## src/rtl/hazard_ctrl.sv

```systemverilog
// Hazard and sequencing controller for the 5-stage RV32I pipeline: load-use stall,
// redirect squash, operand-forward selects, decode bypass and event counters.
module hazard_ctrl #(
    parameter int unsigned CNT_W = 32
) (
    input  logic             CLK,
    input  logic             RST,
    input  logic             EXT_HOLD,
    input  logic             DE_V,
    input  logic [4:0]       DE_RS1,
    input  logic [4:0]       DE_RS2,
    input  logic             DE_USE1,
    input  logic             DE_USE2,
    input  logic             EX_V,
    input  logic [4:0]       EX_RD,
    input  logic             EX_WE,
    input  logic             EX_LD,
    input  logic             ME_V,
    input  logic [4:0]       ME_RD,
    input  logic             ME_WE,
    input  logic             ME_BRT,
    input  logic             WB_V,
    input  logic [4:0]       WB_RD,
    input  logic             WB_WE,
    output logic             PC_HOLD,
    output logic             EX_BUBBLE,
    output logic             KILL_DE,
    output logic             KILL_EX,
    output logic             KILL_ME,
    output logic             FREEZE,
    output logic [1:0]       FWD_A,
    output logic [1:0]       FWD_B,
    output logic             DE_BYP1,
    output logic             DE_BYP2,
    output logic [CNT_W-1:0] STALL_CNT,
    output logic [CNT_W-1:0] FLUSH_CNT
);

    typedef enum logic [1:0] {RUN, LDUSE, HOLD} state_e;

    state_e           state_q, state_d;
    logic [1:0]       fwd_a_q, fwd_a_d, fwd_b_q, fwd_b_d;
    logic [CNT_W-1:0] stall_q, stall_d, flush_q, flush_d;
    logic             redir, luse, run, stall;

    function automatic logic hit(input logic v, input logic we,
                                 input logic [4:0] rd, input logic [4:0] rs);
        return v & we & (rd != 5'd0) & (rd == rs);
    endfunction

    always_comb begin
        redir = ME_V & ME_BRT;
        luse  = EX_V & EX_LD & DE_V &
                ((hit(EX_V, EX_WE, EX_RD, DE_RS1) & DE_USE1) |
                 (hit(EX_V, EX_WE, EX_RD, DE_RS2) & DE_USE2));
        // EXT_HOLD outranks everything; reset forces every output low
        run   = !RST && !EXT_HOLD;
        stall = run && luse && !redir;

        PC_HOLD   = stall;
        EX_BUBBLE = stall;
        KILL_DE   = run && redir;
        KILL_EX   = run && redir;
        KILL_ME   = run && redir;
        FREEZE    = !RST && EXT_HOLD;
        DE_BYP1   = run && hit(WB_V, WB_WE, WB_RD, DE_RS1) && DE_USE1;
        DE_BYP2   = run && hit(WB_V, WB_WE, WB_RD, DE_RS2) && DE_USE2;
    end

    always_comb begin
        state_d = state_q;
        case (state_q)
            RUN:     state_d = EXT_HOLD ? HOLD : ((luse && !redir) ? LDUSE : RUN);
            LDUSE:   state_d = EXT_HOLD ? HOLD : RUN;
            HOLD:    state_d = EXT_HOLD ? HOLD : RUN;
            default: state_d = RUN;
        endcase
    end

    always_comb begin
        fwd_a_d = fwd_a_q;
        fwd_b_d = fwd_b_q;
        stall_d = stall_q;
        flush_d = flush_q;
        if (run) begin
            stall_d = stall_q + CNT_W'(stall);
            flush_d = flush_q + CNT_W'(redir);
            if (stall || redir) begin
                fwd_a_d = '0;
                fwd_b_d = '0;
            end else begin
                // nearer producer (EX) wins over ME; loads in EX cannot forward yet
                if (hit(EX_V, EX_WE, EX_RD, DE_RS1) && !EX_LD)  fwd_a_d = 2'd1;
                else if (hit(ME_V, ME_WE, ME_RD, DE_RS1))       fwd_a_d = 2'd2;
                else                                            fwd_a_d = 2'd0;
                if (hit(EX_V, EX_WE, EX_RD, DE_RS2) && !EX_LD)  fwd_b_d = 2'd1;
                else if (hit(ME_V, ME_WE, ME_RD, DE_RS2))       fwd_b_d = 2'd2;
                else                                            fwd_b_d = 2'd0;
            end
        end
    end

    always_ff @(posedge CLK or posedge RST) begin
        if (RST) begin
            state_q <= RUN;
            fwd_a_q <= '0;
            fwd_b_q <= '0;
            stall_q <= '0;
            flush_q <= '0;
        end else begin
            state_q <= state_d;
            fwd_a_q <= fwd_a_d;
            fwd_b_q <= fwd_b_d;
            stall_q <= stall_d;
            flush_q <= flush_d;
        end
    end

    assign FWD_A     = fwd_a_q;
    assign FWD_B     = fwd_b_q;
    assign STALL_CNT = stall_q;
    assign FLUSH_CNT = flush_q;

endmodule

```

## config.mk

```make
export PLATFORM = ihp-sg13g2
export DESIGN_NAME = hazard_ctrl
export DESIGN_NICKNAME = d
export VERILOG_FILES = /design/src/rtl/hazard_ctrl.sv
export SDC_FILE = /design/constraint.sdc
export NUM_CORES = 1
export LEC_CHECK = 0
export BUFFER_PORTS_ARGS = -buffer_cell sg13g2_buf_2
export CORE_MARGIN = 24
export CORE_UTILIZATION = 53
export CTS_CLUSTER_SIZE = 7
export DETAILED_ROUTE_END_ITERATION = 16
export PLACE_DENSITY_LB_ADDON = 0.25
export SYNTH_ARGS = -nofsm -noshare
export SYNTH_HDL_FRONTEND = slang
export SYNTH_SLANG_ARGS = --single-unit
```

## constraint.sdc

```tcl
create_clock -name CLK -period 1.8 [get_ports CLK]
set_input_delay 0.18 -clock CLK [delete_from_list [all_inputs] [get_ports CLK]]
set_output_delay 0.18 -clock CLK [all_outputs]
set_load 0.01 [all_outputs]
```

==> summary.txt, run 1 <==
STATUS
------------------------------------------------------------------------------
Outcome                                                           finished with violations
Violated checks                                                   max-fanout violations

LOGIC SYNTHESIS
------------------------------------------------------------------------------
Syn avg cell area                                                   18.41 um^2
Unique masters post-synth                                                   24
Main combinational cell family by area after synthesis            simple AND/OR/NAND/NOR gates
Share of the yosys chip area belonging to registers                     0.5082
Post-Syn Nets                                                              395
#FFs+latches synth                                                          68
Multiplexer fraction of the synthesized cell area                            0
Fraction of the mapped netlist area in simple logic gates               0.2314
Post-synth design cell area                                          6555 um^2
Compound-Gate Fraction of Synth Area                                   0.01273
Cells after Synth                                                          356
Total number of yosys warnings                                               1
XOR/XNOR share of the synthesized area                                  0.2081

POWER AND IR DROP
------------------------------------------------------------------------------
Max rail drop VDD                                                      4390 uV
Switching power                                                       571.9 uW
Sequential group share of total power                                    0.613
Internal power of the cells                                            2830 uW
Net Sw Frac                                                             0.1681
Total power divided by cell area                                  418.7 nW/um^2
Relative contribution of combinational cells to total power              0.058
Clk pwr share                                                            0.329
Leakage power total                                                  0.2755 uW
Final total power                                                      3402 uW

WORST HOLD PATH
------------------------------------------------------------------------------
Worst min path class                                                 in -> reg

CLOCKING
------------------------------------------------------------------------------
TritonCTS Sinks                                                             68
Maximum buffer depth of the clock tree                                       2
Hold buffer count at cts                                                     0
Number of clock buffers inserted by TritonCTS                               17
Number of buffers inserted to repair setup after CTS                         0
CTS clock-pin slew for the worst setup and hold paths                  0.03 ns
Total number of H-tree levels                                                4
Clock root buffer                                                 sg13g2_buf_4
Clock tree from TritonCTS                                                built
Insertion delay of the later-clocked pin in the worst-skew pair        0.33 ns
Resized Gates After CTS                                                      0

SETUP PATH
------------------------------------------------------------------------------
Required time at the worst-slack endpoint                              2.00 ns
Kind of end point of the critical path                                    flop
Setup CP Type                                                       reg -> reg
Critical path arrival                                                  1.84 ns
CP Launch Type                                                            flop
Maximum fanout count along the critical path                                 8

GRT
------------------------------------------------------------------------------
GRT Metal2 Usage                                                        0.1965
Metal4 usage                                                                 0
Wire length of the first global-routing pass                          21.77 mm
Total grt overflow                                                           0
Vias in the first global route                                           3,104
Largest net degree at the start of global routing                           17
Global Route Usage Sum                                                 0.07520
Most heavily used metal layer in global routing                         Metal2
GRT Metal3 Usage                                                        0.1136
Antenna violations before repair                                             0

ROUTING
------------------------------------------------------------------------------
Final antenna-violating net count                                            0
Routed WL per cell                                                    27.07 um
DRC violation count after routing                                            0
First-pass detailed-route iteration total                                    4
Via-per-instance ratio                                                   5.793
Number of DRC markers in iteration 0                                       156
Vias                                                                     2,966
Detailed-route wire length                                            13.86 mm

FLOORPLANNING
------------------------------------------------------------------------------
Die Area                                                           25,350 um^2
Total I/O pin count                                                        115
Core region area                                                   11,740 um^2
FP Rows                                                                     28
Number of well-tap cells placed                                              0
Starting Density                                                        0.5586
Height of the chip                                                    159.2 um
Die width                                                             159.2 um

TIMING
------------------------------------------------------------------------------
Final count of negative-setup-slack endpoints                                0
Max-fanout violation count                                                   1
Setup total negative slack                                                0 ns
Slew margin rel.                                                        0.8694
Final count of pins violating max slew                                       0
Fmax                                                                0.6127 GHz
Number of hold violations in the final report                                0
Worst clock skew                                                   0.004342 ns
Post-route minimum period                                             1.632 ns
Fin crit share                                                          0.9067
Tightest hold margin                                                 0.1042 ns
Unrepaired setup endpoints after global routing                          false
Slew at the pin closest to its max-slew limit                        0.3274 ns

LAYOUT
------------------------------------------------------------------------------
Nets                                                                       541
Antenna Cells                                                                0
Fraction of final layout cells sized beyond drive strength 1            0.2871
Area overhead of the layout relative to synthesis                       23.94%
Finished layout cell area                                            8125 um^2

PLACEMENT
------------------------------------------------------------------------------
Placed standard-cell area                                            7668 um^2
Post-detail-place hpwl                                                11.20 mm
Gpl congestion                                                          0.5591
Number of port buffers                                                     114

RUN
------------------------------------------------------------------------------
Count of max-cap constraint violations                                       0

## cell type report
type,instances,area [um^2]
clock buffers,17,391.9
flip-flops and latches,68,3331
multi-input cells,248,2965
repair buffers,140,1225
fillers,553,3611
inverters,27,147.0
clock inverters,12,65.32
## layer usage
| layer | vias up | share of wire | routed length (um) |
|---|---|---|---|
| Metal1 | 1565 | - | - |
| Metal2 | 1376 | 0.56 | 7724 |
| Metal3 | 25 | 0.44 | 6054 |
| Metal4 | 0 | 0.0057 | 79 |
| Metal5 | - | 0 | 0 |
## power groups by stage
stage                     sequential (uW)  combinational [uW]  clock (uW)
after floorplan                      2110                84.9           0
after global placement               2100                 190           0
after detailed placement             2100                 199           0
after CTS                            2080                 200        1140
after global routing                 2090                 218        1210
final                                2080                 199        1120
## cell usage after synthesis
| library cell | number | area share |
|---|---|---|
| sg13g2_a21oi_1 | 3 | 0.0042 |
| sg13g2_nand4_1 | 19 | 0.032 |
| sg13g2_nor3_1 | 28 | 0.039 |
| sg13g2_buf_4 | 2 | 0.0044 |
| sg13g2_inv_1 | 27 | 0.022 |
| sg13g2_nand3_1 | 16 | 0.022 |
| sg13g2_o21ai_1 | 5 | 0.0069 |
| sg13g2_and3_1 | 2 | 0.0039 |
| sg13g2_buf_1 | 9 | 0.010 |
| sg13g2_a22oi_1 | 1 | 0.0017 |
| sg13g2_dfrbpq_1 | 68 | 0.51 |
| sg13g2_nor4_1 | 11 | 0.018 |
| sg13g2_nor4_2 | 14 | 0.046 |
| sg13g2_nor2_1 | 16 | 0.018 |
| sg13g2_nor2b_1 | 1 | 0.0014 |
| sg13g2_or3_1 | 1 | 0.0019 |
| sg13g2_or4_1 | 1 | 0.0022 |
| sg13g2_buf_2 | 2 | 0.0028 |
| sg13g2_xnor2_1 | 35 | 0.077 |
| sg13g2_or2_1 | 3 | 0.0042 |
| sg13g2_and4_1 | 5 | 0.011 |
| sg13g2_and3_2 | 1 | 0.0019 |
| sg13g2_nand2_1 | 27 | 0.030 |
| sg13g2_xor2_1 | 59 | 0.13 |
## registers in the layout, indices dropped and copies added (netlist names)
| signal | flops |
|---|---|
| FWD_A | 2 |
| FWD_B | 2 |
| FLUSH_CNT | 32 |
| STALL_CNT | 32 |
## placed cells by master (no fill, tap or decap)
cell type          n
sg13g2_or3_1       1
sg13g2_xor2_1     59
sg13g2_buf_2     115
sg13g2_and3_2      1
sg13g2_a21oi_1     3
sg13g2_inv_1      39
sg13g2_nand3_1    16
sg13g2_dfrbpq_1   68
sg13g2_nor3_1     28
sg13g2_nand2_1    27
sg13g2_or2_1       3
sg13g2_nor4_1     11
sg13g2_xnor2_1    35
sg13g2_nor2_1     16
sg13g2_nor4_2     14
sg13g2_or4_1       1
sg13g2_nor2b_1     1
sg13g2_buf_8      16
sg13g2_a22oi_1     1
sg13g2_and4_1      5
sg13g2_and3_1      2
sg13g2_o21ai_1     5
sg13g2_buf_1      25
sg13g2_nand4_1    19
sg13g2_buf_4       1
## stage by stage
| stage | setup slack [ns] | cells | utilization |
|---|---|---|---|
| finish | 0.1679 | 512 | 0.6923 |
| global route | 0.06395 | 512 | 0.6923 |
| CTS | 0.1771 | 512 | 0.6923 |
| detailed placement | 0.1976 | 483 | 0.6534 |
| global placement | 0.2916 | 483 | 0.6534 |
| floorplan | 0.2245 | 356 | - |
## kinds of logic (layout without fill, tap and decap cells)
group,count (synthesis),count (layout)
DFF,68,68
xor gates and xnor gates,94,94
buffers and inverters,40,196
AOI/OAI and AO/OA,9,9
and+or+nand+nor,145,145
## final timing paths
path	from	cells after the start	endpoint	slack, ns
min in group asynchronous	RST	2	FLUSH_CNT[5]$_DFFE_PP0P_	0.26
setup reg to reg	STALL_CNT[4]$_DFFE_PP0P_	6	STALL_CNT[19]$_DFFE_PP0P_	0.17
max in group asynchronous	RST	4	STALL_CNT[28]$_DFFE_PP0P_	1.09
setup / recovery	STALL_CNT[4]$_DFFE_PP0P_	6	STALL_CNT[19]$_DFFE_PP0P_	0.17
hold / removal	EX_LD	4	FWD_B[0]$_DFFE_PP0P_	0.10
hold reg to reg	FLUSH_CNT[31]$_DFFE_PP0P_	1	FLUSH_CNT[31]$_DFFE_PP0P_	0.28
## critical path, cell delays in order (launching register included)
cell             delay (ns)
sg13g2_dfrbpq_1        0.23
sg13g2_nand4_1         0.25
sg13g2_nor4_2          0.21
sg13g2_nand3_1         0.26
sg13g2_buf_1           0.24
sg13g2_nor4_2          0.19
sg13g2_xor2_1          0.13
Note: power is estimated with default switching activity, not from simulation.
==> run 2, diff against run 1 <==
Settings changed: GPL_TIMING_DRIVEN set to 0.
Clock period 1.8 ns to 1.7 ns, I/O delays scaled along.
==> run 2 against run 1 <==
Effect of this change:
- the run still ends with max-fanout violations unresolved
- routed wire length grew 3.4%
- global-route usage grew 0.16 points
- die area is the same
- sequential share of layout area shrank 0.56 points
- combinational power grew 8%
- critical endpoint is now STALL_CNT[31]$_DFFE_PP0P_
- largest cell class unchanged
- largest power group unchanged
==> summary.txt, run 2 (synthesized netlist as in run 1, its figures left out) <==
STATUS
--------------------------------------------------------------------------------
Outcome                                                             finished with violations
Violated checks                                                     max-fanout violations

LAYOUT
--------------------------------------------------------------------------------
Fillers                                                                      570   +3.1%
Fin cells                                                                    524   +2.3%
Finished layout cell area                                              8237 um^2   +1.4%
Sequential standard cell area                                          3331 um^2   unchanged
Antenna Cells                                                                  0   unchanged
Nets                                                                         553   +2.2%
Area overhead of the layout relative to synthesis                         25.66%
Fraction of the core area covered by cells at the end of the flow         0.7019   +0.009586
Area taken by multi-input logic gates                                  2968 um^2   +0.12%
Commonest cells after routing, fill and taps aside                  sg13g2_buf_2 (119), sg13g2_dfrbpq_1 (68), sg13g2_xor2_1 (59)
Most common cell after layout, fill and taps aside                  sg13g2_buf_2
Fraction of final layout cells sized beyond drive strength 1              0.2939   +0.006784

GRT
--------------------------------------------------------------------------------
Antenna violations before repair                                               0   unchanged
Wire length of the first global-routing pass                            22.02 mm   +1.2%
Total grt overflow                                                             0   unchanged
Global Route Usage Sum                                                   0.07678   +0.001574
Largest net degree at the start of global routing                             17   unchanged
Vias in the first global route                                             3,180   +2.4%

SETUP PATH
--------------------------------------------------------------------------------
Cell type group with the largest total delay on the critical path   simple AND/OR/NAND/NOR gates
Setup CP Type                                                         reg -> reg
Critical-path top delay cell                                        sg13g2_nor4_2
Kind of end point of the critical path                                      flop
Required time at the worst-slack endpoint                                1.90 ns   -0.10 ns
Worst stage delay on the critical path                                   0.31 ns   +0.05 ns
Maximum fanout count along the critical path                                   5   -3
Buffers and inverters on the worst path                                        0   -1
Critical path arrival                                                    1.78 ns   -0.06 ns
CP Launch Type                                                              flop
Critical path cell sequence                                         nand4_1 -> nor4_2 -> nand3_1 -> nor4_1 -> xor2_1
R2R Setup Slk                                                            0.13 ns   -0.04 ns

WORST HOLD PATH
--------------------------------------------------------------------------------
Worst min path class                                                   in -> reg

CLOCKING
--------------------------------------------------------------------------------
Clock root buffer                                                   sg13g2_buf_4
CTS clock-pin slew for the worst setup and hold paths                    0.03 ns   about the same
Number of clock buffers inserted by TritonCTS                                 17   unchanged
Insertion delay of the later-clocked pin in the worst-skew pair          0.33 ns   about the same
Total number of H-tree levels                                                  4   unchanged
TritonCTS Sinks                                                               68   unchanged
Clock tree from TritonCTS                                                  built
Maximum buffer depth of the clock tree                                         2   unchanged

TIMING
--------------------------------------------------------------------------------
Slew margin rel.                                                          0.8863   +0.01689
Worst clock skew                                                     0.005813 ns   +0.001471 ns
Unrepaired setup endpoints after global routing                             true
Slew at the pin closest to its max-slew limit                          0.2850 ns   -0.04236 ns
Setup total negative slack                                                  0 ns   unchanged
Fin crit share                                                            0.9259   +0.01914
Tightest hold margin                                                  0.09122 ns   -0.01301 ns
Final count of pins violating max slew                                         0   unchanged
Max-fanout violation count                                                     1   unchanged
Final count of negative-setup-slack endpoints                                  0   unchanged
Fmax                                                                  0.6353 GHz   +3.7%
Post-route minimum period                                               1.574 ns   -0.05814 ns
Number of hold violations in the final report                                  0   unchanged

POWER AND IR DROP
--------------------------------------------------------------------------------
Total power divided by cell area                                    436.9 nW/um^2   +4.4%
Max rail drop VDD                                                        5094 uV   +16%
Leakage power total                                                    0.2649 uW   -3.9%

ROUTING
--------------------------------------------------------------------------------
Vias                                                                       3,017   +1.7%
Final antenna-violating net count                                              0   unchanged
Via-per-instance ratio                                                     5.758   -0.61%
First-pass detailed-route iteration total                                      4   unchanged
DRC violation count after routing                                              0   unchanged
Number of DRC markers in iteration 0                                         213   +37%
Routed WL per cell                                                      27.35 um   +1.0%
Detailed-route wire length                                              14.33 mm   +3.4%

FLOORPLANNING
--------------------------------------------------------------------------------
Number of well-tap cells placed                                                0   unchanged
Total I/O pin count                                                          115   unchanged
Height of the chip                                                      159.2 um   unchanged
FP Rows                                                                       28   unchanged
Die width                                                               159.2 um   unchanged
Core region area                                                     11,740 um^2   unchanged
Starting Density                                                          0.5586   unchanged
Die Area                                                             25,350 um^2   unchanged

RUN
--------------------------------------------------------------------------------
Count of max-cap constraint violations                                         0   unchanged

PLACEMENT
--------------------------------------------------------------------------------
Post-detail-place hpwl                                                  11.49 mm   +2.5%
Number of port buffers                                                       114   unchanged
Gpl congestion                                                            0.5665   +1.3%
Placed standard-cell area                                              7728 um^2   +0.78%
Placed cell count                                                            489   +1.2%

-- run 2: cell count changes in the layout (fill, tap and decap cells not counted) --
cell,before,now
sg13g2_buf_1,25,31
sg13g2_buf_2,115,119
sg13g2_buf_4,1,3
sg13g2_nor2_1,16,15
sg13g2_nor2_2,0,1
-- run 2: area by class of cell --
| type | count | area share |
|---|---|---|
| sequential | 68 | 0.4044 |
| multi-input combinational | 248 | 0.3604 |
| timing repair buffer | 139 | 0.1482 |
| clock buffer | 17 | 0.04758 |
| inverter | 27 | 0.01784 |
| buffer | 13 | 0.01366 |
| clock inverter | 12 | 0.007930 |
-- run 2: worst register-to-register path, stage delays in order (launching register included) --
cell	delay (ns)
sg13g2_dfrbpq_1	0.21
sg13g2_nand4_1	0.29
sg13g2_nor4_2	0.32
sg13g2_nand3_1	0.26
sg13g2_nor4_1	0.24
sg13g2_xor2_1	0.14
-- run 2: metal layers --
layer   vias to the layer above  GRT usage  routed length (um)
Metal1                     1597          -                   -
Metal2                     1358     0.1995                7798
Metal3                       62     0.1159                6173
Metal4                        0   0.001227                 358
Metal5                        -          0                   0
-- run 2: metrics by stage --
step	power, uW	setup slack [ns]
6_report	3599	0.1260
5_1_grt	3721	-0.02665
4_1_cts	3622	0.03064
3_5_place_dp	2442	-0.1374
3_3_place_gp	2430	-0.3688
2_1_floorplan	2323	0.1345
-- run 2: timing repair --
action / CTS / global route
pin swaps: 1 / 3
hold buffers: 0 / 0
setup endpoints to repair: 1 / 17
resized for setup: 0 / 3
setup buffers: 1 / 5
-- run 2: worst paths after layout --
| path | from | end | depth (start not counted) |
|---|---|---|---|
| setup / recovery | STALL_CNT[12]$_DFFE_PP0P_ | STALL_CNT[31]$_DFFE_PP0P_ | 5 |
| hold / removal | EX_LD | FWD_A[0]$_DFFE_PP0P_ | 4 |
| setup reg to reg | STALL_CNT[12]$_DFFE_PP0P_ | STALL_CNT[31]$_DFFE_PP0P_ | 5 |
| hold reg to reg | STALL_CNT[31]$_DFFE_PP0P_ | STALL_CNT[31]$_DFFE_PP0P_ | 1 |
| max in group asynchronous | RST | STALL_CNT[19]$_DFFE_PP0P_ | 6 |
| min in group asynchronous | RST | STALL_CNT[9]$_DFFE_PP0P_ | 3 |
-- run 2: report_power, final --
group	internal [uW]	switching [uW]	total [uW]
sequential	2170	35.9	2210
combinational	98.7	115	214
clock	729	450	1180
total	3000	601	3600
==> run 3, diff against run 2 <==
Settings changed: CORE_UTILIZATION 53 to 54, CTS_BUF_LIST set to sg13g2_buf_2 sg13g2_buf_4 sg13g2_buf_8.
==> run 3 against run 2 <==
Effect of this change:
- the run still ends with max-fanout violations unresolved
- flip-flop and latch count did not move
- combinational power is essentially flat
- final area is essentially flat
- clock power about the same
- utilization rose by 0.57 points
- sequential share of layout area hardly changed
- global-route usage increased by 0.17 points
- clock skew is 0.0017 ns lower
- first-iteration DRC count shrank 8.5%
- highest routed layer unchanged
==> summary.txt, run 3 (synthesized netlist as in run 1, its figures left out) <==
STATUS
--------------------------------------------------------------------------------
Outcome                                                             finished with violations
Violated checks                                                     max-fanout violations

LAYOUT
--------------------------------------------------------------------------------
Commonest cells after routing, fill and taps aside                  sg13g2_buf_2 (120), sg13g2_dfrbpq_1 (68), sg13g2_xor2_1 (59)
Nets                                                                         552   -0.18%
Area overhead of the layout relative to synthesis                         25.57%   about the same
Fraction of the core area covered by cells at the end of the flow         0.7076   +0.005663
Antenna Cells                                                                  0   unchanged
Most common cell after layout, fill and taps aside                  sg13g2_buf_2
Finished layout cell area                                              8232 um^2   about the same
Fraction of final layout cells sized beyond drive strength 1              0.2964   +0.002474

WORST HOLD PATH
--------------------------------------------------------------------------------
Worst min path class                                                   in -> reg

POWER AND IR DROP
--------------------------------------------------------------------------------
Internal power of the cells                                              2998 uW   about the same
Leakage power total                                                    0.2652 uW   +0.13%
Clk pwr share                                                              0.327   about the same
Total power divided by cell area                                    437.5 nW/um^2   +0.13%
Max rail drop VDD                                                        4672 uV   -8.3%
Final total power                                                        3602 uW   about the same
Net Sw Frac                                                               0.1676   +0.0006435
Relative contribution of combinational cells to total power                0.059   about the same
Switching power                                                         603.7 uW   +0.45%
Sequential group share of total power                                      0.613   about the same

CLOCKING
--------------------------------------------------------------------------------
TritonCTS Sinks                                                               68   unchanged
Maximum buffer depth of the clock tree                                         2   unchanged
Total number of H-tree levels                                                  4   unchanged
CTS clock-pin slew for the worst setup and hold paths                    0.03 ns   about the same
Number of clock buffers inserted by TritonCTS                                 17   unchanged
Clock tree from TritonCTS                                                  built
Clock root buffer                                                   sg13g2_buf_4
Insertion delay of the later-clocked pin in the worst-skew pair          0.33 ns   about the same

GRT
--------------------------------------------------------------------------------
Largest net degree at the start of global routing                             17   unchanged
Total grt overflow                                                             0   unchanged
Antenna violations before repair                                               0   unchanged
Vias in the first global route                                             3,140   -1.3%
Global Route Usage Sum                                                   0.07850   +0.001724
Wire length of the first global-routing pass                            21.51 mm   -2.3%

TIMING
--------------------------------------------------------------------------------
Unrepaired setup endpoints after global routing                            false
Worst clock skew                                                     0.004131 ns   -0.001682 ns
Fin crit share                                                            0.9205   -0.005409
Fmax                                                                  0.6391 GHz   +0.59%
Max-fanout violation count                                                     1   unchanged
Number of hold violations in the final report                                  0   unchanged
Tightest hold margin                                                  0.09142 ns   +0.0001916 ns
Post-route minimum period                                               1.565 ns   -0.009196 ns
Final count of pins violating max slew                                         0   unchanged
Final count of negative-setup-slack endpoints                                  0   unchanged
Slew at the pin closest to its max-slew limit                          0.2924 ns   +0.007422 ns
Slew margin rel.                                                          0.8834   -0.002960

SETUP PATH
--------------------------------------------------------------------------------
Maximum fanout count along the critical path                                   8   +3
Kind of end point of the critical path                                      flop
Cell type group with the largest total delay on the critical path   simple AND/OR/NAND/NOR gates
Critical path cell sequence                                         nand4_1 -> nor4_2 -> buf_2 -> nand4_1 -> buf_2 -> buf_1 -> nor3_1 -> xnor2_1
R2R Setup Slk                                                            0.14 ns   about the same
Critical-path top delay cell                                        sg13g2_dfrbpq_1
Critical path arrival                                                    1.76 ns   -0.02 ns
Worst stage delay on the critical path                                   0.25 ns   -0.06 ns
Buffers and inverters on the worst path                                        3   +3
CP Launch Type                                                              flop
Required time at the worst-slack endpoint                                1.90 ns   about the same
Setup CP Type                                                         reg -> reg

ROUTING
--------------------------------------------------------------------------------
Via-per-instance ratio                                                     5.830   +1.3%
Detailed-route wire length                                              14.33 mm   about the same
Amount of wire on Metal3 after detailed routing                         6.281 mm   +1.7%
First-pass detailed-route iteration total                                      4   unchanged
Routed WL per cell                                                      27.39 um   +0.16%
Number of DRC markers in iteration 0                                         195   -8.5%
Metal4 routed WL                                                          215 um   -40%
Vias                                                                       3,049   +1.1%
Final antenna-violating net count                                              0   unchanged
WL Metal2                                                               7.828 mm   +0.38%
DRC violation count after routing                                              0   unchanged

FLOORPLANNING
--------------------------------------------------------------------------------
Core region area                                                     11,630 um^2   -0.87%
Number of well-tap cells placed                                                0   unchanged
FP Rows                                                                       28   unchanged
Die width                                                               158.2 um   -0.65%
Total I/O pin count                                                          115   unchanged
Height of the chip                                                      158.2 um   -0.65%
Starting Density                                                          0.5635   +0.004879
Die Area                                                             25,020 um^2   -1.3%

PLACEMENT
--------------------------------------------------------------------------------
Number of port buffers                                                       114   unchanged
Post-detail-place hpwl                                                  11.39 mm   -0.85%
Placed standard-cell area                                              7728 um^2   unchanged
Gpl congestion                                                            0.5643   -0.39%

RUN
--------------------------------------------------------------------------------
Count of max-cap constraint violations                                         0   unchanged

run 3: what timing repair did:
item                                    CTS  global route
setup buffers                             0             5
hold buffers                              0             0
endpoints found under the setup margin    0            18
gates resized for setup                   0             3
run 3: metal layers:
layer   GRT usage  share of wire
Metal4          0          0.015
Metal3     0.1217           0.44
Metal5          0              0
Metal2     0.2014           0.55
run 3: stage by stage:
| step | setup TNS (ns) | cells | setup slack [ns] |
|---|---|---|---|
| global placement | -23.55 | 470 | -0.3545 |
| finish | 0 | 523 | 0.1352 |
| detailed placement | -0.6417 | 489 | -0.1066 |
| CTS | 0 | 518 | 0.03311 |
| global route | 0 | 523 | 0.01582 |
| floorplan | 0 | 356 | 0.1345 |
run 3: worst register-to-register path: cells and delay by family, from the launching register on:
kind,cells,stage delay [ns]
xor+xnor,1,0.12
simple gates,4,0.66
buf+inv,3,0.42
flops,1,0.25
run 3: final cells by class:
cell class	instances	area (um^2)
sequential	68	3331
buffer	13	112.5
fill	529	3402
multi-input combinational	248	2968
clock buffer	17	391.9
inverter	27	147.0
clock inverter	12	65.32
timing repair buffer	138	1216
run 3: worst paths after layout:
check / startpoint / to / cells past startpoint
worst max-delay path: FLUSH_CNT[0]$_DFFE_PP0P_ / FLUSH_CNT[27]$_DFFE_PP0P_ / 8
worst min register to register: FLUSH_CNT[31]$_DFFE_PP0P_ / FLUSH_CNT[31]$_DFFE_PP0P_ / 1
min in group asynchronous: RST / STALL_CNT[9]$_DFFE_PP0P_ / 3
worst min-delay path: EX_LD / FWD_A[0]$_DFFE_PP0P_ / 4
worst max register to register: FLUSH_CNT[0]$_DFFE_PP0P_ / FLUSH_CNT[27]$_DFFE_PP0P_ / 8
max in group asynchronous: RST / STALL_CNT[4]$_DFFE_PP0P_ / 5
run 3: power by group through the flow:
stage	clock network [uW]	logic, uW	registers, uW
5_1_grt	1270	234	2210
4_1_cts	1200	214	2210
3_3_place_gp	0	197	2230
6_report	1180	213	2210
2_1_floorplan	0	89.9	2230
3_5_place_dp	0	214	2230
